`config.mk`:
```
export PLATFORM = ihp-sg13g2
export DESIGN_NAME = dma_responder
export DESIGN_NICKNAME = d
export VERILOG_FILES = /design/src/rtl/dma_responder_pkg.sv /design/src/rtl/dma_beat_shifter.sv /design/src/rtl/dma_responder.sv
export SDC_FILE = /design/constraint.sdc
export NUM_CORES = 2
export LEC_CHECK = 0
export ABC_CLOCK_PERIOD_IN_PS = 1900
export BUFFER_PORTS_ARGS = -buffer_cell sg13g2_buf_2
export CAP_MARGIN = 0
export CORE_MARGIN = 22
export CORE_UTILIZATION = 50
export DETAILED_ROUTE_END_ITERATION = 8
export PLACE_DENSITY = 0.71
export SLEW_MARGIN = 15
export SYNTH_ARGS = -nofsm -noshare
export SYNTH_HDL_FRONTEND = slang
export SYNTH_HIERARCHICAL = 1
export SYNTH_SLANG_ARGS = --single-unit
export TNS_END_PERCENT = 20
```
`constraint.sdc`:
```
create_clock -name clk -period 1.9 [get_ports clk]
set_clock_uncertainty 0.15 [all_clocks]
set_input_delay 0.095 -clock clk [delete_from_list [all_inputs] [get_ports clk]]
set_output_delay 0.095 -clock clk [all_outputs]
set_load 0.005 [all_outputs]
```
`src/rtl/dma_responder_pkg.sv`:
```
// Shared definitions for the DMA responder: FSM state encoding, transfer
// geometry (beats per transfer, payload/data widths) and the address
// alignment helper used when a start is sampled.
package dma_responder_pkg;

    // Controller FSM states
    typedef enum logic [1:0] {
        S_IDLE = 2'd0,
        S_RD   = 2'd1,
        S_WR   = 2'd2,
        S_DONE = 2'd3
    } dma_state_e;

    localparam int WORDS     = 12;   // 32-bit beats per transfer
    localparam int BEAT_W    = 32;   // memory port word width
    localparam int PAYLOAD_W = 384;  // WORDS * BEAT_W
    localparam int DATA_W    = 381;  // controller-side data width
    localparam int PAD_W     = PAYLOAD_W - DATA_W;

    localparam logic [1:0] ADDR_ALIGN_MASK = 2'b11;

    // A byte address is usable only when it is word aligned
    function automatic logic addr_misaligned(input logic [31:0] addr);
        return |(addr[1:0] & ADDR_ALIGN_MASK);
    endfunction

endpackage

```
`src/rtl/dma_beat_shifter.sv`:
```
// 384-bit load/shift register shared by reads and writes.
// Ports:
//   clk_i, reset_i   - clock, synchronous active-high reset
//   load_i           - parallel load of load_data_i (has priority over shift)
//   shift_i          - shift left by one beat, shift_in_i enters at the LSBs
//   word_o           - most significant beat (next write word, MSB first)
//   tail_o           - lower 352 bits, i.e. the beats already assembled that
//                      will sit above the final beat once it arrives
module dma_beat_shifter
    import dma_responder_pkg::*;
(
    input  logic                          clk_i,
    input  logic                          reset_i,
    input  logic                          load_i,
    input  logic                          shift_i,
    input  logic [PAYLOAD_W-1:0]          load_data_i,
    input  logic [BEAT_W-1:0]             shift_in_i,
    output logic [BEAT_W-1:0]             word_o,
    output logic [PAYLOAD_W-BEAT_W-1:0]   tail_o
);

    logic [PAYLOAD_W-1:0] shreg_q;
    logic [PAYLOAD_W-1:0] shreg_d;

    // Next-state selection: load, shift one beat, or hold
    always_comb begin
        shreg_d = shreg_q;
        if (load_i) begin
            shreg_d = load_data_i;
        end else if (shift_i) begin
            shreg_d = {shreg_q[PAYLOAD_W-BEAT_W-1:0], shift_in_i};
        end else begin
            shreg_d = shreg_q;
        end
    end

    // Shift register state
    always_ff @(posedge clk_i) begin
        if (reset_i) begin
            shreg_q <= {PAYLOAD_W{1'b0}};
        end else begin
            shreg_q <= shreg_d;
        end
    end

    assign word_o = shreg_q[PAYLOAD_W-1 -: BEAT_W];
    assign tail_o = shreg_q[PAYLOAD_W-BEAT_W-1:0];

endmodule

```
`src/rtl/dma_responder.sv`:
```
// Memory-side DMA responder. Serves one read or write request at a time as a
// burst of WORDS 32-bit beats on a req/ack memory port and reports back via
// dma_idle / dma_done / dma_error.
// Ports:
//   clk, reset                         - clock, synchronous active-high reset
//   dma_rx_start/_address/_data        - read request and 381-bit result
//   dma_tx_start/_address/_data        - write request and 381-bit payload
//   dma_done, dma_idle, dma_error      - completion pulse, idle, sticky error
//   mem_req/we/addr/wdata              - beat request towards memory
//   mem_rdata/ack/err                  - beat response from memory
// The 381-bit data is carried MSB aligned in a 384-bit payload whose three
// LSBs are zero; beat 0 carries the payload MSBs.
module dma_responder
    import dma_responder_pkg::*;
#(
    parameter int TIMEOUT = 256
) (
    input  logic                 clk,
    input  logic                 reset,
    input  logic                 dma_rx_start,
    input  logic [31:0]          dma_rx_address,
    output logic [DATA_W-1:0]    dma_rx_data,
    input  logic                 dma_tx_start,
    input  logic [31:0]          dma_tx_address,
    input  logic [DATA_W-1:0]    dma_tx_data,
    output logic                 dma_done,
    output logic                 dma_idle,
    output logic                 dma_error,
    output logic                 mem_req,
    output logic                 mem_we,
    output logic [31:0]          mem_addr,
    output logic [BEAT_W-1:0]    mem_wdata,
    input  logic [BEAT_W-1:0]    mem_rdata,
    input  logic                 mem_ack,
    input  logic                 mem_err
);

    localparam int WAIT_W = (TIMEOUT > 1) ? $clog2(TIMEOUT) : 1;
    localparam logic [WAIT_W-1:0] WAIT_LAST = WAIT_W'(TIMEOUT - 1);
    localparam logic [3:0]        BEAT_LAST = 4'(WORDS - 1);

    dma_state_e          state_q;
    logic [3:0]          beat_q;
    logic [WAIT_W-1:0]   wait_q;
    logic                dma_idle_q;
    logic                dma_done_q;
    logic                dma_error_q;
    logic                mem_req_q;
    logic                mem_we_q;
    logic [31:0]         mem_addr_q;
    logic [DATA_W-1:0]   dma_rx_data_q;

    logic                     start_any_s;
    logic                     reject_s;
    logic [31:0]              sel_addr_s;
    logic                     sh_load_s;
    logic                     sh_shift_s;
    logic [PAYLOAD_W-1:0]     sh_load_data_s;
    logic [BEAT_W-1:0]        sh_shift_in_s;
    logic [BEAT_W-1:0]        sh_word_s;
    logic [PAYLOAD_W-BEAT_W-1:0] sh_tail_s;
    logic [DATA_W-1:0]        rd_data_s;
    logic                     busy_s;

    // Start decode and shifter control
    always_comb begin
        start_any_s    = dma_rx_start | dma_tx_start;
        busy_s         = (state_q == S_RD) || (state_q == S_WR);
        sel_addr_s     = dma_rx_address;
        sh_load_data_s = {PAYLOAD_W{1'b0}};
        if (dma_tx_start) begin
            sel_addr_s     = dma_tx_address;
            sh_load_data_s = {dma_tx_data, {PAD_W{1'b0}}};
        end else begin
            sel_addr_s     = dma_rx_address;
            sh_load_data_s = {PAYLOAD_W{1'b0}};
        end
        // Simultaneous starts are ambiguous and are rejected outright
        reject_s  = (dma_rx_start & dma_tx_start) | addr_misaligned(sel_addr_s);
        sh_load_s = (state_q == S_IDLE) & start_any_s & ~reject_s;
        // Only good beats advance the payload; an errored beat is discarded
        sh_shift_s = busy_s & mem_ack & ~mem_err;
        if (state_q == S_WR) begin
            sh_shift_in_s = {BEAT_W{1'b0}};
        end else begin
            sh_shift_in_s = mem_rdata;
        end
    end

    dma_beat_shifter u_shifter (
        .clk_i       (clk),
        .reset_i     (reset),
        .load_i      (sh_load_s),
        .shift_i     (sh_shift_s),
        .load_data_i (sh_load_data_s),
        .shift_in_i  (sh_shift_in_s),
        .word_o      (sh_word_s),
        .tail_o      (sh_tail_s)
    );

    // Final read value: assembled beats plus the beat arriving now, pad dropped
    assign rd_data_s = {sh_tail_s, mem_rdata[BEAT_W-1:PAD_W]};

    // Transfer FSM with beat/timeout counters and registered outputs
    always_ff @(posedge clk) begin
        if (reset) begin
            state_q       <= S_IDLE;
            beat_q        <= 4'd0;
            wait_q        <= {WAIT_W{1'b0}};
            dma_idle_q    <= 1'b1;
            dma_done_q    <= 1'b0;
            dma_error_q   <= 1'b0;
            mem_req_q     <= 1'b0;
            mem_we_q      <= 1'b0;
            mem_addr_q    <= 32'h0000_0000;
            dma_rx_data_q <= {DATA_W{1'b0}};
        end else begin
            dma_done_q <= 1'b0;
            case (state_q)
                S_IDLE: begin
                    if (start_any_s) begin
                        dma_idle_q <= 1'b0;
                        beat_q     <= 4'd0;
                        wait_q     <= {WAIT_W{1'b0}};
                        if (reject_s) begin
                            dma_error_q <= 1'b1;
                            dma_done_q  <= 1'b1;
                            state_q     <= S_DONE;
                        end else begin
                            dma_error_q <= 1'b0;
                            mem_req_q   <= 1'b1;
                            mem_we_q    <= dma_tx_start;
                            mem_addr_q  <= sel_addr_s;
                            state_q     <= dma_tx_start ? S_WR : S_RD;
                        end
                    end else begin
                        dma_idle_q <= 1'b1;
                    end
                end
                S_RD, S_WR: begin
                    if (mem_ack) begin
                        wait_q <= {WAIT_W{1'b0}};
                        if (mem_err) begin
                            mem_req_q   <= 1'b0;
                            mem_we_q    <= 1'b0;
                            dma_error_q <= 1'b1;
                            dma_done_q  <= 1'b1;
                            state_q     <= S_DONE;
                        end else if (beat_q == BEAT_LAST) begin
                            mem_req_q  <= 1'b0;
                            mem_we_q   <= 1'b0;
                            dma_done_q <= 1'b1;
                            state_q    <= S_DONE;
                            if (state_q == S_RD) begin
                                dma_rx_data_q <= rd_data_s;
                            end else begin
                                dma_rx_data_q <= dma_rx_data_q;
                            end
                        end else begin
                            beat_q     <= beat_q + 4'd1;
                            mem_addr_q <= mem_addr_q + 32'd4;
                        end
                    end else if (wait_q == WAIT_LAST) begin
                        mem_req_q   <= 1'b0;
                        mem_we_q    <= 1'b0;
                        dma_error_q <= 1'b1;
                        dma_done_q  <= 1'b1;
                        state_q     <= S_DONE;
                    end else begin
                        wait_q <= wait_q + WAIT_W'(1);
                    end
                end
                S_DONE: begin
                    state_q    <= S_IDLE;
                    dma_idle_q <= 1'b1;
                end
                default: begin
                    state_q    <= S_IDLE;
                    dma_idle_q <= 1'b1;
                    mem_req_q  <= 1'b0;
                    mem_we_q   <= 1'b0;
                end
            endcase
        end
    end

    assign dma_idle    = dma_idle_q;
    assign dma_done    = dma_done_q;
    assign dma_error   = dma_error_q;
    assign dma_rx_data = dma_rx_data_q;
    assign mem_req     = mem_req_q;
    assign mem_we      = mem_we_q;
    assign mem_addr    = mem_addr_q;
    assign mem_wdata   = sh_word_s;

endmodule

```
==> results.txt <==
RSZ-0062 raised after global routing -> yes
Seq/Total Area, Yosys -> 0.504
PortBufs -> 932
Flop pwr share -> 0.550
Iteration-0 DRC Markers -> 3,342
Placed Area -> 0.0934 mm²
antenna-violating nets left -> 0
Hold Fails Final Rpt -> 0
Internal -> 36.9 mW
CTS tree -> built
Hold WS -> 0.0980 ns
Register Area -> 0.0400 mm²
wire length of the first global-routing pass -> 338,000 µm
sw frac -> 0.184
Wirelength per Cell -> 32.5 µm
CP most frequent cell -> buf_2
Tmin final -> 1.92 ns
n_diodes -> 0
Clock Tree Buf Depth -> 3
Pleak -> 3960 nW
Filler cells -> 7,362
Max Fclk -> 0.521 GHz
Power Density -> 422 mW/mm²
max-fanout violation count -> 1
core region area -> 0.158 mm²
Worst Path Buf+Inv -> 7
PnR worst setup slack -> -0.0206 ns
FP Rows -> 105
CTS Sinks -> 816
GRT Metal3 Usage -> 0.229
Post-Synthesis Cell Area -> 0.0794 mm²
worst hold path type -> in2reg
failing checks -> max-fanout violations, negative setup slack
WS Path Type -> in2reg
crit-path max FO -> 8
max_slew headroom -> 0.861
post-synth cell types -> 35
max cap viols -> 0
highest cell delay on the worst timing path -> 0.41 ns
grt Metal2 use -> 0.382
Final nets -> 7,814
DRC Markers -> 0
WP data arrival -> 2.01 ns
via/cell ratio -> 5.79
synthesized flop and latch total -> 816
Critical Path, Cell by Cell -> dlygate4sd3_1, buf_2, buf_4, buf_2, buf_2, buf_1, nand2b_1, nand3_1, dlygate4sd3_1, a21oi_1, nor3_1
Syn Area/Cell -> 16.8 µm²
fraction of layout instances using a drive strength above 1 -> 0.166
largest area contributor in the netlist -> dfrbpq_1
delay-heaviest family, CP -> buffers and inverters
TAP cells -> 0
die area -> 0.196 mm²
Area contributors post-synth -> dfrbpq_1, mux2_1, nand2_1
grt ovf -> 0
CTS Root Buffer Type -> buf_16
area grow syn2layout -> 35.0%
GP Congestion -> 0.637
most instantiated library cell after synthesis -> dfrbpq_1
routed vias -> 42,500
final instance area -> 0.107 mm²
Clock power frac -> 0.335
chip height -> 442 µm
crit path capture type -> flip-flop
slowest stage cell, crit path -> dlygate4sd3_1
Routed WL -> 238,000 µm
largest net degree at the start of global routing -> 17
total track usage -> 0.153
Most Crowded Layer GR -> Metal2
clk slew on worst S/H paths -> 0.03 ns
crit path launch type -> input pin
vias in the first global route -> 41,300
die width -> 442 µm
Slew Limit Fails -> 0
CP Data Required Time -> 1.99 ns
status -> finished, violations left
VDD IR-drop max -> 16,900 µV
H-tree level count -> 4
Final setup viols -> 1
measured slew at the worst slew-check pin -> 0.348 ns
IO Pins -> 933
Logic pwr share -> 0.115
Inserted Clock Buffers -> 119
multi-input logic area -> 0.0331 mm²
Synth Instances -> 4,718
initial antenna violation count -> 0
Pre-antenna DRT Iters -> 5
Yosys warning count -> 4
Psw -> 8.30 mW
Post-synth top cells -> dfrbpq_1, nand2_1, a21oi_1, and2_1, o21ai_1
fin crit share -> 1.01
Worst-Skew Late Latency -> 0.36 ns
top cell type's share of synthesized area -> 0.504
Most used DFF post-synth -> dfrbpq_1
Initial Util -> 0.503
DP HPWL -> 182,000 µm
Metal4 Usage GRT -> 0.0157
flip-flops by register name, indices dropped and copies added, names as in the netlist:
name,flops
beat_q,4
dma_done,1
dma_error,1
dma_idle,1
dma_rx_data,381
mem_addr,32
mem_req,1
mem_we,1
state_q,2
u_shifter/shreg_q,384
wait_q,8
placed cells by master, fill, tap and decap left out, drive strengths merged, types with 412 or more instances in the layout:
cell	instances
nand2	801
a21oi	439
o21ai	428
nand2b	412
buf	1748
nor2	413
and2	428
dlygate4sd3	482
tiehi	816
dfrbpq	816
layout make-up:
type / instances / share of cell area
sequential: 816 / 0.373
multi-input combinational: 3456 / 0.309
timing repair buffer: 2101 / 0.207
tie: 819 / 0.0555
clock buffer: 129 / 0.0546
inverter: 18 / 0.000914
metrics by stage:
stage	worst slack [ns]	TNS, ns	utilization	std cells	total power, mW
floorplan	0.303	0	-	5534	28.3
global placement	0.0880	0	0.591	6721	29.3
detailed placement	-0.249	-4.10	0.591	6725	29.4
CTS	0.0291	0	0.678	7335	45.0
global route	-0.00741	-0.00741	0.678	7339	46.3
finish	-0.0206	-0.0206	0.678	7339	45.3
worst min-delay path, cell delays in order:
cell	delay, ns
buf_2	0.06
nand2b_1	0.09
o21ai_1	0.09
a22oi_1	0.09
o21ai_1	0.10
nor2_1	0.05
power groups by stage:
stage / logic [mW] / registers, mW / clock network [mW]
6_report: 5.21 / 24.9 / 15.1
5_1_grt: 5.60 / 25.0 / 15.7
4_1_cts: 5.02 / 24.9 / 15.1
3_5_place_dp: 4.30 / 25.1 / 0
3_3_place_gp: 4.25 / 25.1 / 0
2_1_floorplan: 3.60 / 24.7 / 0
layer usage:
layer   vias up  share of wire  routed length [µm]
Metal2    20000           0.50              120000
Metal5        -         0.0024                 565
Metal1    20600              -                   -
Metal3     1910           0.42               99700
Metal4       16          0.075               17800
timing repair:
action,CTS,global route
setup buffers,0,4
pin swaps,0,2
hold endpoints to repair,463,0
hold buffers,482,0
setup endpoints to repair,25,36
gates resized for setup,3,15
path summary, 6_finish.rpt:
kind,end,start,depth (start not counted),slack (ns)
worst min-delay path,mem_addr[22]$_SDFFE_PP0P_,dma_tx_address[22],6,0.1
worst min register to register,mem_addr[1]$_SDFFE_PP0P_,mem_addr[1]$_SDFFE_PP0P_,1,0.13
worst max register to register,mem_addr[7]$_SDFFE_PP0P_,state_q[1]$_SDFFE_PP0P_,8,0.09
worst max-delay path,mem_addr[7]$_SDFFE_PP0P_,dma_tx_start,11,-0.02
cells by family (layout without fill, tap and decap cells):
kind of cell	count (synthesis)	in the layout	synth area share
and+or+nand+nor	2155	2155	0.220
AOI/OAI and AO/OA	899	899	0.104
DFF	816	816	0.504
buffers and inverters	443	2248	0.0797
muxes	396	396	0.0905
xor gates and xnor gates	6	6	0.00110
other	3	819	0.000274
Power figures use the tool's default switching activity.
